**src/rtl/cpu_alu_seq.sv**
```systemverilog
// rtl/cpu_alu_seq.sv - registered ALU with valid/ready handshake, Z/N/C/V/err flags
// Defining CPU_ALU_SEQ_MUL_EN makes op C a WIDTH-cycle shift-add multiply; otherwise op C is illegal.
module cpu_alu_seq #(
  parameter int WIDTH = 8
) (
  input  logic             clk,
  input  logic             reset,
  input  logic             in_valid,
  output logic             in_ready,
  input  logic [WIDTH-1:0] a,
  input  logic [WIDTH-1:0] b,
  input  logic [3:0]       op,
  output logic             out_valid,
  input  logic             out_ready,
  output logic [WIDTH-1:0] result,
  output logic             zero_flag,
  output logic             neg_flag,
  output logic             carry_flag,
  output logic             ovf_flag,
  output logic             err_flag
);
  localparam int SHAMT_W = $clog2(WIDTH);

  localparam logic [3:0] OP_ADD  = 4'h0;
  localparam logic [3:0] OP_SUB  = 4'h1;
  localparam logic [3:0] OP_AND  = 4'h2;
  localparam logic [3:0] OP_OR   = 4'h3;
  localparam logic [3:0] OP_XOR  = 4'h4;
  localparam logic [3:0] OP_NOT  = 4'h5;
  localparam logic [3:0] OP_SHL  = 4'h6;
  localparam logic [3:0] OP_SHR  = 4'h7;
  localparam logic [3:0] OP_INC  = 4'h8;
  localparam logic [3:0] OP_DEC  = 4'h9;
  localparam logic [3:0] OP_PASS = 4'hA;
  localparam logic [3:0] OP_SAR  = 4'hB;

`ifdef CPU_ALU_SEQ_MUL_EN
  localparam logic [3:0] OP_MUL  = 4'hC;
  typedef enum logic {S_IDLE, S_MUL_RUN} state_t;
`else
  typedef enum logic {S_IDLE} state_t;
`endif

  state_t           state_q, state_d;
  logic             out_valid_q, out_valid_d;
  logic [WIDTH-1:0] result_q, result_d;
  logic             zero_q, zero_d, neg_q, neg_d, carry_q, carry_d;
  logic             ovf_q, ovf_d, err_q, err_d;

`ifdef CPU_ALU_SEQ_MUL_EN
  logic [2*WIDTH-1:0] acc_q, acc_d, mcand_q, mcand_d;
  logic [WIDTH-1:0]   mplier_q, mplier_d;
  logic [SHAMT_W-1:0] cnt_q, cnt_d;
  logic [2*WIDTH-1:0] src_acc, src_mcand, step_acc;
  logic [WIDTH-1:0]   src_mplier;
`endif

  logic [SHAMT_W-1:0]    sh;
  logic                  is_sub;
  logic [WIDTH-1:0]      b_eff;
  logic [WIDTH:0]        sum_ext, shl_ext, shr_ext;
  logic signed [WIDTH:0] sar_ext;
  logic [WIDTH-1:0]      alu_res;
  logic                  alu_c, alu_v, alu_err;
  logic                  accept, start_mul;

  assign in_ready = reset & (state_q == S_IDLE) & (~out_valid_q | out_ready);
  assign accept   = in_valid & in_ready;
`ifdef CPU_ALU_SEQ_MUL_EN
  assign start_mul = (op == OP_MUL);
`else
  assign start_mul = 1'b0;
`endif

  // One shared WIDTH+1 adder serves ADD/SUB/INC/DEC; bit WIDTH is carry or borrow.
  always_comb begin
    sh      = b[SHAMT_W-1:0];
    is_sub  = (op == OP_SUB) || (op == OP_DEC);
    b_eff   = ((op == OP_INC) || (op == OP_DEC)) ? WIDTH'(1) : b;
    sum_ext = is_sub ? ({1'b0, a} - {1'b0, b_eff}) : ({1'b0, a} + {1'b0, b_eff});
    shl_ext = {1'b0, a} << sh;
    shr_ext = {a, 1'b0} >> sh;
    sar_ext = $signed({a, 1'b0}) >>> sh;
    alu_res = '0;
    alu_c   = 1'b0;
    alu_v   = 1'b0;
    alu_err = 1'b0;
    case (op)
      OP_ADD, OP_SUB, OP_INC, OP_DEC: begin
        alu_res = sum_ext[WIDTH-1:0];
        alu_c   = sum_ext[WIDTH];
        alu_v   = (a[WIDTH-1] == (b_eff[WIDTH-1] ^ is_sub)) && (sum_ext[WIDTH-1] != a[WIDTH-1]);
      end
      OP_AND:  alu_res = a & b;
      OP_OR:   alu_res = a | b;
      OP_XOR:  alu_res = a ^ b;
      OP_NOT:  alu_res = ~a;
      OP_PASS: alu_res = b;
      OP_SHL: begin
        alu_res = shl_ext[WIDTH-1:0];
        alu_c   = shl_ext[WIDTH];
      end
      OP_SHR: begin
        alu_res = shr_ext[WIDTH:1];
        alu_c   = shr_ext[0];
      end
      OP_SAR: begin
        alu_res = sar_ext[WIDTH:1];
        alu_c   = sar_ext[0];
      end
      default: alu_err = 1'b1;
    endcase
  end

  always_comb begin
    state_d     = state_q;
    out_valid_d = out_valid_q & ~out_ready;
    result_d    = result_q;
    zero_d      = zero_q;
    neg_d       = neg_q;
    carry_d     = carry_q;
    ovf_d       = ovf_q;
    err_d       = err_q;
    if ((state_q == S_IDLE) && accept && !start_mul) begin
      result_d    = alu_res;
      zero_d      = ~alu_err & (alu_res == '0);
      neg_d       = alu_res[WIDTH-1];
      carry_d     = alu_c;
      ovf_d       = alu_v;
      err_d       = alu_err;
      out_valid_d = 1'b1;
    end
`ifdef CPU_ALU_SEQ_MUL_EN
    // Step 0 happens on the accept edge itself, so the last step lands WIDTH-1 edges later.
    src_acc    = (state_q == S_IDLE) ? '0 : acc_q;
    src_mcand  = (state_q == S_IDLE) ? {{WIDTH{1'b0}}, a} : mcand_q;
    src_mplier = (state_q == S_IDLE) ? b : mplier_q;
    step_acc   = src_acc + (src_mplier[0] ? src_mcand : '0);
    acc_d      = acc_q;
    mcand_d    = mcand_q;
    mplier_d   = mplier_q;
    cnt_d      = cnt_q;
    if ((state_q == S_IDLE) && accept && start_mul) begin
      state_d  = S_MUL_RUN;
      acc_d    = step_acc;
      mcand_d  = src_mcand << 1;
      mplier_d = src_mplier >> 1;
      cnt_d    = SHAMT_W'(1);
    end
    if (state_q == S_MUL_RUN) begin
      acc_d    = step_acc;
      mcand_d  = src_mcand << 1;
      mplier_d = src_mplier >> 1;
      cnt_d    = cnt_q + SHAMT_W'(1);
      if (cnt_q == SHAMT_W'(WIDTH-1)) begin
        state_d     = S_IDLE;
        result_d    = step_acc[WIDTH-1:0];
        zero_d      = (step_acc[WIDTH-1:0] == '0);
        neg_d       = step_acc[WIDTH-1];
        carry_d     = |step_acc[2*WIDTH-1:WIDTH];
        ovf_d       = 1'b0;
        err_d       = 1'b0;
        out_valid_d = 1'b1;
      end
    end
`endif
  end

  always_ff @(posedge clk or negedge reset) begin
    if (!reset) begin
      state_q     <= S_IDLE;
      out_valid_q <= 1'b0;
      result_q    <= '0;
      zero_q      <= 1'b0;
      neg_q       <= 1'b0;
      carry_q     <= 1'b0;
      ovf_q       <= 1'b0;
      err_q       <= 1'b0;
`ifdef CPU_ALU_SEQ_MUL_EN
      acc_q       <= '0;
      mcand_q     <= '0;
      mplier_q    <= '0;
      cnt_q       <= '0;
`endif
    end else begin
      state_q     <= state_d;
      out_valid_q <= out_valid_d;
      result_q    <= result_d;
      zero_q      <= zero_d;
      neg_q       <= neg_d;
      carry_q     <= carry_d;
      ovf_q       <= ovf_d;
      err_q       <= err_d;
`ifdef CPU_ALU_SEQ_MUL_EN
      acc_q       <= acc_d;
      mcand_q     <= mcand_d;
      mplier_q    <= mplier_d;
      cnt_q       <= cnt_d;
`endif
    end
  end

  assign out_valid  = out_valid_q;
  assign result     = result_q;
  assign zero_flag  = zero_q;
  assign neg_flag   = neg_q;
  assign carry_flag = carry_q;
  assign ovf_flag   = ovf_q;
  assign err_flag   = err_q;

endmodule

```
**config.mk**
```make
export PLATFORM = asap7
export DESIGN_NAME = cpu_alu_seq
export DESIGN_NICKNAME = d
export VERILOG_FILES = /design/src/rtl/cpu_alu_seq.sv
export SDC_FILE = /design/constraint.sdc
export NUM_CORES = 1
export LEC_CHECK = 0
export ABC_AREA = 0
export BUFFER_PORTS_ARGS = -buffer_cell BUFx2_ASAP7_75t_R
export CAP_MARGIN = 20
export CORE_AREA = 0.5 0.5 9.8 10
export CORNER = BC
export CTS_CLUSTER_DIAMETER = 20
export DETAILED_ROUTE_END_ITERATION = 8
export DIE_AREA = 0 0 10.3 10.5
export PLACE_DENSITY = 0.79
export SYNTH_ARGS = -nofsm -noshare
export SYNTH_HDL_FRONTEND = slang
export SYNTH_SLANG_ARGS = --single-unit
```
**constraint.sdc**
```tcl
# times in ps, capacitances in fF
create_clock -name clk -period 455 [get_ports clk]
set_input_delay 68.25 -clock clk [delete_from_list [all_inputs] [get_ports clk]]
set_output_delay 68.25 -clock clk [all_outputs]
set_load 1 [all_outputs]
```
==> results of run 1 <==
## layer usage
metal  GRT usage  part of all wire
M6             0                 0
M4       0.01912              0.13
M7             0                 0
M2        0.2563              0.35
M3        0.2351              0.50
M5       0.01751             0.017
## cells by family (layout without fill, tap and decap cells)
family | Yosys count | in the layout | share of synthesized area
compound gates | 141 | 141 | 0.3856
fa+ha+maj | 6 | 6 | 0.02441
xor+xnor | 13 | 13 | 0.05058
simple gates | 142 | 142 | 0.3201
flops | 13 | 13 | 0.1196
other cells | 1 | 13 | 0.001061
buf+inv | 68 | 87 | 0.09869
## synth_stat cells (5+ instances only)
cell type and number:
OR4x1 10, DFFASRHQNx1 13, XOR2x2 5, INVx1 36, AO21x1 42, NAND2x1 22
NOR2x1 14, AND4x1 13, XNOR2x2 8, OA211x2 19, AND2x2 28, AO32x1 6
BUFx2 29, AOI21x1 17, AND3x1 17, OAI21x1 15, OA21x2 24, OR3x1 21
OR2x2 9
## cells in the final DEF (no fill, tap or decap), types with 3 or more instances in the layout
cell	n
TIEHIx1	13
AO21x1	42
AO32x1	6
BUFx3	9
FAx1	3
AOI21x1	17
OA21x2	24
OR4x1	10
INVx1	36
MAJx2	3
AND4x1	13
XOR2x2	5
OA211x2	19
NAND2x1	22
OAI21x1	15
OR3x1	21
DFFASRHQNx1	13
AND3x1	17
BUFx2	42
AO221x1	3
AND2x2	28
AOI211x1	3
XNOR2x2	8
OR2x2	9
NOR2x1	14
NOR3x1	3
## worst max-delay path: cells and delay by family
family	cells	cell delay [ps]
compound gates	6	108
fa+ha+maj	3	69
buf+inv	3	42
simple gates	7	138
## flip-flops by register name, summed over array words and instances, names as in the netlist
register	flops
ovf_flag	1
out_valid	1
result	8
err_flag	1
carry_flag	1
zero_flag	1
## worst max-delay path by stage
| stage | cells past startpoint | start | endpoint |
|---|---|---|---|
| after floorplan | 19 | b[0] | zero_flag |
| after global placement | 19 | op[1] | zero_flag |
| after detailed placement | 19 | op[1] | zero_flag |
| after CTS | 19 | op[1] | zero_flag |
| after global routing | 19 | op[2] | zero_flag |
| final | 19 | op[1] | zero_flag |
## final cells by class
cell class	count	area, µm²
fill	484	42.12
tap	70	2.041
timing repair buffer	47	3.558
multi-input combinational	302	32.18
inverter	36	1.575
clock buffer	4	0.2916
tie	13	0.5686
sequential	13	4.928
## power by group through the flow
stage,Sequential [µW],Combinational (µW),Clock [µW]
floorplan,51.6,128,0
global placement,52.0,151,0
detailed placement,52.1,153,0
CTS,51.2,153,25.0
global route,51.5,160,26.0
finish,51.1,154,24.8
## metrics by stage
step | util | total power, µW
final | 0.5173 | 229.5
after global routing | 0.5173 | 237.1
after CTS | 0.5173 | 229.0
after detailed placement | 0.5140 | 204.8
after global placement | 0.5140 | 203.1
after floorplan | - | 179.6
==> reports/results.txt, run 1 <==
peak supply drop -> 0.001596 V
gpl congestion -> 0.5768
Non-Filler Instances -> 485
M3 wire len -> 501 µm
internal power -> 132.4 µW
final wirelength -> 995 µm
Hold Buf Count CTS -> 0
die height -> 10.50 µm
cts bufs inserted -> 3
worst r2r src -> out_valid
routed vias -> 3834
cell count of the worst reg-to-reg path -> 7
setup TNS -> 0 ps
H-tree Lvls -> 1
Clk network pwr share -> 0.108
hold slack -> 39.43 ps
critical path required time -> 471 ps
Final Cycle Share -> 0.9046
Slew @ Worst Pin -> 82.65 ps
Logic pwr share -> 0.669
CP max-delay cell -> AND4x2
M2 wire length -> 348 µm
Worst setup EP type -> flip-flop
first-iteration detailed-routing DRC count -> 103
vias per cell -> 7.905
DRT Pass-1 Iters -> 4
die area -> 108.2 µm²
Syn Area/Cell -> 0.1073 µm²
critical path class -> in -> reg
RSZ-0062 raised after global routing -> no
CP Data Arrival Time -> 428 ps
I/O Pins -> 39
Die Width -> 10.30 µm
hold path startpoint -> result[6]
Worst R2R Setup Slack -> 216 ps
reg-to-reg endpoint -> zero_flag
initial core utilization -> 0.4724
routed length on M4 -> 128 µm
Sequential Power Share -> 0.223
post-synthesis cell area -> 41.22 µm²
post-place setup slack -> 13.52 ps
first-pass GRT wire length -> 1.580 mm
# clock sinks -> 13
fraction of layout cells with a size suffix above 1 -> 0.3759
#FFs+latches synth -> 13
LEAKAGE -> 0.02818 µW
register area share after synthesis -> 0.1196
library cells used by synthesis -> 41
CTS root buf -> BUFx2
HPWL after DPL -> 781 µm
Final #Nets -> 443
max_cap viols -> 0
CTS max path bufs -> 2
YS warnings -> 1
synthesis-to-layout area growth -> 9.515%
f_max -> 2430 MHz
Post-Place Cell Area -> 44.85 µm²
Max stage delay on crit path -> 27 ps
switch share -> 0.4231
ANT cells -> 0
port bufs -> 38
CTS resizes -> 0
Placed Instances -> 481
async set or reset register ratio after synthesis -> 1.000
Final Cell Area -> 45.14 µm²
Max transition margin -> 0.7417
final number of hold-violating endpoints -> 0
final count of negative-setup-slack endpoints -> 0
final worst slack -> 43.42 ps
routed len/inst -> 2.052 µm
Slew Viols, Final -> 0
setup bufs post-CTS -> 0
GRT Util Overall -> 0.1100
worst min path class -> reg -> reg
leading post-synthesis cells by cell area -> DFFASRHQNx1 12%, AO21x1 8.9%, AND2x2 5.9%
FP Rows -> 35
crit-path max FO -> 9
core area -> 87.26 µm²
DRC viols -> 0
vias in the first global route -> 3327
Primary FF master, synth -> DFFASRHQNx1
CP cell instances -> BUFx2 -> NOR2x2 -> NAND2x1 -> AND4x1 -> OR3x1 -> FAx1 -> INVx1 -> AND2x2 -> OA31x2 -> MAJx2 -> FAx1 -> INVx1 -> OR2x2 -> AO31x2 -> OA211x2 -> OAI21x1 -> AO21x1 -> AND4x2 -> AO32x1
Hold EP -> result[6]
grt ovf -> 0
largest net degree at the start of global routing -> 28
Period minus WS final -> 411.6 ps
clk_skew -> 1.517 ps
CP Launch Type -> primary input
status -> completed
switching pwr -> 97.10 µW
antenna viol nets, final -> 0
Hold Crit Depth -> 1
Clk pin slew, worst setup/hold paths -> 16 ps
CTS tree -> built
Clk Latency, worst-skew pair -> 30 ps
Post-Syn Instances -> 384
Cell Pwr Density -> 5085 nW/µm²
share of the synthesized area in the top cell type -> 0.1196
Synth area leader -> DFFASRHQNx1
No activity file was read; power rests on OpenSTA's default activity.
==> run 2: changes to the inputs <==
--- a/config.mk
+++ b/config.mk
@@ -8,11 +8,12 @@
 export ABC_AREA = 0
 export BUFFER_PORTS_ARGS = -buffer_cell BUFx2_ASAP7_75t_R
 export CAP_MARGIN = 20
-export CORE_AREA = 0.5 0.5 9.8 10
+export CORE_AREA = 1 1 10.3 10.5
 export CORNER = BC
+export CTS_BUF_LIST = BUFx2_ASAP7_75t_R BUFx4_ASAP7_75t_R BUFx8_ASAP7_75t_R
 export CTS_CLUSTER_DIAMETER = 20
 export DETAILED_ROUTE_END_ITERATION = 8
-export DIE_AREA = 0 0 10.3 10.5
+export DIE_AREA = 0 0 11.3 11.5
 export PLACE_DENSITY = 0.79
 export SYNTH_ARGS = -nofsm -noshare
 export SYNTH_HDL_FRONTEND = slang
==> reports/results.txt, run 2 (synthesized netlist as in run 1, its figures left out) <==
first-iteration detailed-routing DRC count -> 113 (was 103)
peak supply drop -> 0.001716 V (was 0.001596 V)
first-pass GRT wire length -> 1.576 mm (was 1.580 mm)
Worst setup EP type -> flip-flop (unchanged)
# clock sinks -> 13 (unchanged)
status -> completed (unchanged)
DRC viols -> 0 (unchanged)
routed len/inst -> 2.052 µm (about the same)
critical path required time -> 471 ps (about the same)
CTS root buf -> BUFx2 (unchanged)
Max transition margin -> 0.7520 (was 0.7417)
DRT Pass-1 Iters -> 4 (unchanged)
worst min path class -> reg -> reg (unchanged)
GRT Util Overall -> 0.09125 (was 0.1100)
CTS max path bufs -> 2 (unchanged)
Non-Filler Instances -> 484 (was 485)
Slew Viols, Final -> 0 (unchanged)
vias per cell -> 7.767 (was 7.905)
HPWL after DPL -> 798.1 µm (was 781 µm)
antenna viol nets, final -> 0 (unchanged)
most frequent cells in the layout -> 42 x AO21x1, 42 x BUFx2, 36 x INVx1 (unchanged)
I/O Pins -> 39 (unchanged)
ANT cells -> 0 (unchanged)
Hold Buf Count CTS -> 0 (unchanged)
fraction of layout cells with a size suffix above 1 -> 0.3774 (was 0.3759)
final number of hold-violating endpoints -> 0 (unchanged)
die height -> 11.50 µm (was 10.50 µm)
initial core utilization -> 0.4862 (was 0.4724)
clk_skew -> 0.8329 ps (was 1.517 ps)
core area -> 84.77 µm² (was 87.26 µm²)
setup bufs post-CTS -> 0 (unchanged)
critical path class -> in -> reg (unchanged)
grt ovf -> 0 (unchanged)
CP Launch Type -> primary input (unchanged)
Cell Pwr Density -> 5080 nW/µm² (was 5085 nW/µm²)
setup TNS -> 0 ps (unchanged)
Clk Latency, worst-skew pair -> 29 ps (was 30 ps)
gpl congestion -> 0.5998 (was 0.5768)
port bufs -> 38 (unchanged)
Die Width -> 11.30 µm (was 10.30 µm)
synthesis-to-layout area growth -> 9.585% (was 9.515%)
max_cap viols -> 0 (unchanged)
Final Cycle Share -> 0.8964 (was 0.9046)
vias in the first global route -> 3306 (was 3327)
largest net degree at the start of global routing -> 29 (was 28)
routed vias -> 3759 (was 3834)
CP Data Arrival Time -> 424 ps (was 428 ps)
Clk pin slew, worst setup/hold paths -> 17 ps (was 16 ps)
crit-path max FO -> 8 (was 9)
CTS resizes -> 0 (unchanged)
cts bufs inserted -> 3 (unchanged)
final count of negative-setup-slack endpoints -> 0 (unchanged)
FP Rows -> 34 (was 35)
max reg flops -> 8 (unchanged)
fillers -> 480 (was 484)
Period minus WS final -> 407.9 ps (was 411.6 ps)
Placed Instances -> 480 (was 481)
f_max -> 2452 MHz (was 2430 MHz)
final wirelength -> 993 µm (was 995 µm)
LEAKAGE -> 0.02825 µW (was 0.02818 µW)
RSZ-0062 raised after global routing -> no (unchanged)
Slew @ Worst Pin -> 79.38 ps (was 82.65 ps)
CTS tree -> built (unchanged)
H-tree Lvls -> 1 (unchanged)
Final #Nets -> 444 (was 443)
die area -> 130.0 µm² (was 108.2 µm²)
[run 2: cell types whose count changed in the layout (fill, tap and decap cells not counted), sizes merged]
cell	delta
BUF	+1
[run 2: critical path: stages]
cell,delay (ps)
BUFx2,14
NOR2x2,12
NAND2x1,14
AND4x1,17
OR3x1,25
FAx1,25
INVx1,17
AND2x2,19
OA31x2,17
MAJx2,23
FAx1,21
INVx1,12
OR2x2,19
AO31x2,23
OA211x2,26
OAI21x1,9
AO21x1,14
AND4x2,27
AO32x1,19
[run 2: per-stage QoR]
stage | power [µW] | hold WS, ps | utilization | setup slack, ps | cell area (µm²)
floorplan | 179.6 | 38.08 | - | 11.54 | 41.74
global placement | 203.2 | 39.45 | 0.5294 | 26.11 | 44.88
detailed placement | 205.1 | 40.05 | 0.5294 | 18.27 | 44.88
CTS | 229.5 | 40.07 | 0.5329 | 49.31 | 45.17
global route | 237.7 | 40.41 | 0.5329 | 37.89 | 45.17
finish | 229.5 | 40.03 | 0.5329 | 47.13 | 45.17
[run 2: path summary, 6_finish.rpt]
kind | start | end | slack [ps] | depth (start not counted)
setup / recovery | op[2] | zero_flag | 47 | 19
hold / removal | result[1] | result[1] | 40 | 1
setup reg to reg | out_valid | zero_flag | 217 | 7
hold reg to reg | result[1] | result[1] | 40 | 1
max in group asynchronous | reset | result[5] | 405 | 1
min in group asynchronous | reset | result[2] | 41 | 1
[run 2: where the power goes]
group	internal, µW	switching, µW	total [µW]
logic	74.0	79.6	154
registers	46.9	4.18	51.1
clock network	11.7	13.0	24.7
[run 2: layout make-up]
class | count | area, µm² | share of cell area
multi-input cells | 302 | 32.18 | 0.7124
flip-flops and latches | 13 | 4.928 | 0.1091
repair buffers | 48 | 3.645 | 0.08070
well taps | 68 | 1.983 | 0.04390
inverters | 36 | 1.575 | 0.03486
tie cells | 13 | 0.5686 | 0.01259
clock buffers | 4 | 0.2916 | 0.006456
[run 2: layer usage]
metal / global-route usage / up-vias / routed length [µm]
M1: - / 1424 / -
M2: 0.2284 / 1991 / 353
M3: 0.1822 / 323 / 485
M4: 0.01768 / 21 / 136
M5: 0.01456 / 0 / 17
M6: 0 / 0 / 0
M7: 0 / - / 0
==> run 3: changes to the inputs <==
--- a/config.mk
+++ b/config.mk
@@ -14,7 +14,7 @@
 export CTS_CLUSTER_DIAMETER = 20
 export DETAILED_ROUTE_END_ITERATION = 8
 export DIE_AREA = 0 0 11.3 11.5
-export PLACE_DENSITY = 0.79
+export PLACE_DENSITY = 0.77
 export SYNTH_ARGS = -nofsm -noshare
 export SYNTH_HDL_FRONTEND = slang
 export SYNTH_SLANG_ARGS = --single-unit
==> constraint.sdc (replaced) <==
# times in ps, capacitances in fF
create_clock -name clk -period 510 [get_ports clk]
set_input_delay 76.5 -clock clk [delete_from_list [all_inputs] [get_ports clk]]
set_output_delay 76.5 -clock clk [all_outputs]
set_load 1 [all_outputs]
==> reports/results.txt, run 3 (synthesized netlist as in run 1, its figures left out) <==
status -> completed (unchanged)
final count of negative-setup-slack endpoints -> 0 (unchanged)
port bufs -> 38 (unchanged)
FP Rows -> 34 (unchanged)
final wirelength -> 1.005 mm (was 993 µm)
Slew Viols, Final -> 0 (unchanged)
crit-path max FO -> 14 (was 8)
Worst setup EP type -> flip-flop (unchanged)
grt ovf -> 0 (unchanged)
ANT cells -> 0 (unchanged)
fillers -> 493 (was 480)
H-tree Lvls -> 1 (unchanged)
Cell Pwr Density -> 4567 nW/µm² (was 5080 nW/µm²)
RSZ-0062 raised after global routing -> no (unchanged)
routed vias -> 3785 (was 3759)
core area -> 84.77 µm² (unchanged)
synthesis-to-layout area growth -> 8.312% (was 9.585%)
Hold Buf Count CTS -> 0 (unchanged)
setup TNS -> 0 ps (unchanged)
CTS resizes -> 0 (unchanged)
Die Width -> 11.30 µm (unchanged)
Period minus WS final -> 454.3 ps
die height -> 11.50 µm (unchanged)
GRT Util Overall -> 0.09190 (was 0.09125)
final number of hold-violating endpoints -> 0 (unchanged)
cts bufs inserted -> 3 (unchanged)
largest net degree at the start of global routing -> 29 (unchanged)
fraction of layout cells with a size suffix above 1 -> 0.3683 (was 0.3774)
Final Cycle Share -> 0.8907
CTS max path bufs -> 2 (unchanged)
M2 GRT Util -> 0.2238 (was 0.2284)
critical path required time -> 526 ps (was 471 ps)
max_cap viols -> 0 (unchanged)
CP Launch Type -> primary input (unchanged)
Clk pin slew, worst setup/hold paths -> 17 ps (about the same)
CTS root buf -> BUFx2 (unchanged)
Clk Latency, worst-skew pair -> 29 ps (about the same)
critical path class -> in -> reg (unchanged)
I/O Pins -> 39 (unchanged)
gpl congestion -> 0.5984 (was 0.5998)
# clock sinks -> 13 (unchanged)
routed length on M4 -> 147 µm (was 136 µm)
Max transition margin -> 0.7510 (was 0.7520)
CTS tree -> built (unchanged)
DRC viols -> 0 (unchanged)
peak supply drop -> 0.001633 V (was 0.001716 V)
routed len/inst -> 2.103 µm (was 2.052 µm)
Util after Layout -> 0.5267 (was 0.5329)
f_max -> 2201 MHz
worst min path class -> reg -> reg (unchanged)
first-pass GRT wire length -> 1.596 mm (was 1.576 mm)
Slew @ Worst Pin -> 79.69 ps (was 79.38 ps)
vias per cell -> 7.918 (was 7.767)
max reg flops -> 8 (unchanged)
Most Crowded Layer GR -> M2 (unchanged)
setup bufs post-CTS -> 0 (unchanged)
most frequent cells in the layout -> 42 x AO21x1, 42 x BUFx2, 36 x INVx1 (unchanged)
HPWL after DPL -> 801.3 µm (was 798.1 µm)
M3 wire len -> 474 µm (was 485 µm)
Final #Nets -> 438 (was 444)
first-iteration detailed-routing DRC count -> 85 (was 113)
M3 GRT Util -> 0.1832 (was 0.1822)
DRT Pass-1 Iters -> 4 (unchanged)
CP Data Arrival Time -> 471 ps (was 424 ps)
vias in the first global route -> 3347 (was 3306)
antenna viol nets, final -> 0 (unchanged)
LEAKAGE -> 0.02783 µW (was 0.02825 µW)
GR Util M4 -> 0.02210 (was 0.01768)
clk_skew -> 1.275 ps (was 0.8329 ps)
M2 wire length -> 357 µm (was 353 µm)
die area -> 130.0 µm² (unchanged)
initial core utilization -> 0.4862 (unchanged)
-- run 3: changes by cell type in the layout (fill, tap and decap cells not counted) --
cell	delta
BUFx3	-6
-- run 3: stage by stage --
| step | hold WS [ps] | total power (µW) | worst slack (ps) | instance area, µm² | instances |
|---|---|---|---|---|---|
| 2_1_floorplan | 38.08 | 160.2 | 58.29 | 41.74 | 396 |
| 3_3_place_gp | 39.35 | 180.7 | 36.06 | 44.35 | 474 |
| 3_5_place_dp | 40.70 | 182.1 | 27.59 | 44.35 | 474 |
| 4_1_cts | 40.72 | 203.7 | 58.97 | 44.64 | 478 |
| 5_1_grt | 41.89 | 211.1 | 44.93 | 44.64 | 478 |
| 6_report | 40.33 | 203.9 | 55.73 | 44.64 | 478 |
-- run 3: worst paths after layout --
kind	depth (start not counted)	end	slack, ps	start
worst min register to register	1	result[6]	40	result[6]
max in group asynchronous	1	result[1]	452	reset
worst max register to register	7	zero_flag	270	out_valid
worst min-delay path	1	result[6]	40	result[6]
min in group asynchronous	1	result[6]	48	reset
worst max-delay path	19	zero_flag	56	op[1]
-- run 3: per-layer routing --
metal | up-vias | share of wire
M1 | 1412 | -
M2 | 2012 | 0.36
M3 | 333 | 0.47
M4 | 28 | 0.15
M5 | 0 | 0.026
M6 | 0 | 0
M7 | - | 0
-- run 3: layout make-up --
cell class / instances / area [µm²] / area share
inverters: 36 / 1.575 / 0.03527
multi-input cells: 302 / 32.18 / 0.7208
clock buffers: 4 / 0.2916 / 0.006532
tie cells: 13 / 0.5686 / 0.01274
flip-flops and latches: 13 / 4.928 / 0.1104
repair buffers: 42 / 3.120 / 0.06989
well taps: 68 / 1.983 / 0.04442
-- run 3: worst max-delay path: stages --
cell     delay [ps]
BUFx2            26
NOR2x2           29
NAND2x1          27
AOI21x1          11
OR3x1            26
FAx1             25
INVx1            16
AND2x2           19
OA31x2           17
MAJx2            23
FAx1             22
INVx1            13
OR2x2            19
AO31x2           23
OA211x2          26
OAI21x1           9
AO21x1           14
AND4x2           27
AO32x1           19
-- run 3: power by group --
| group | leakage, µW | total, µW | switching (µW) | internal [µW] |
|---|---|---|---|---|
| combinational | 0.0261 | 136 | 71.0 | 65.0 |
| clock | 0.000174 | 22.1 | 11.7 | 10.4 |
| sequential | 0.00152 | 45.7 | 3.83 | 41.9 |
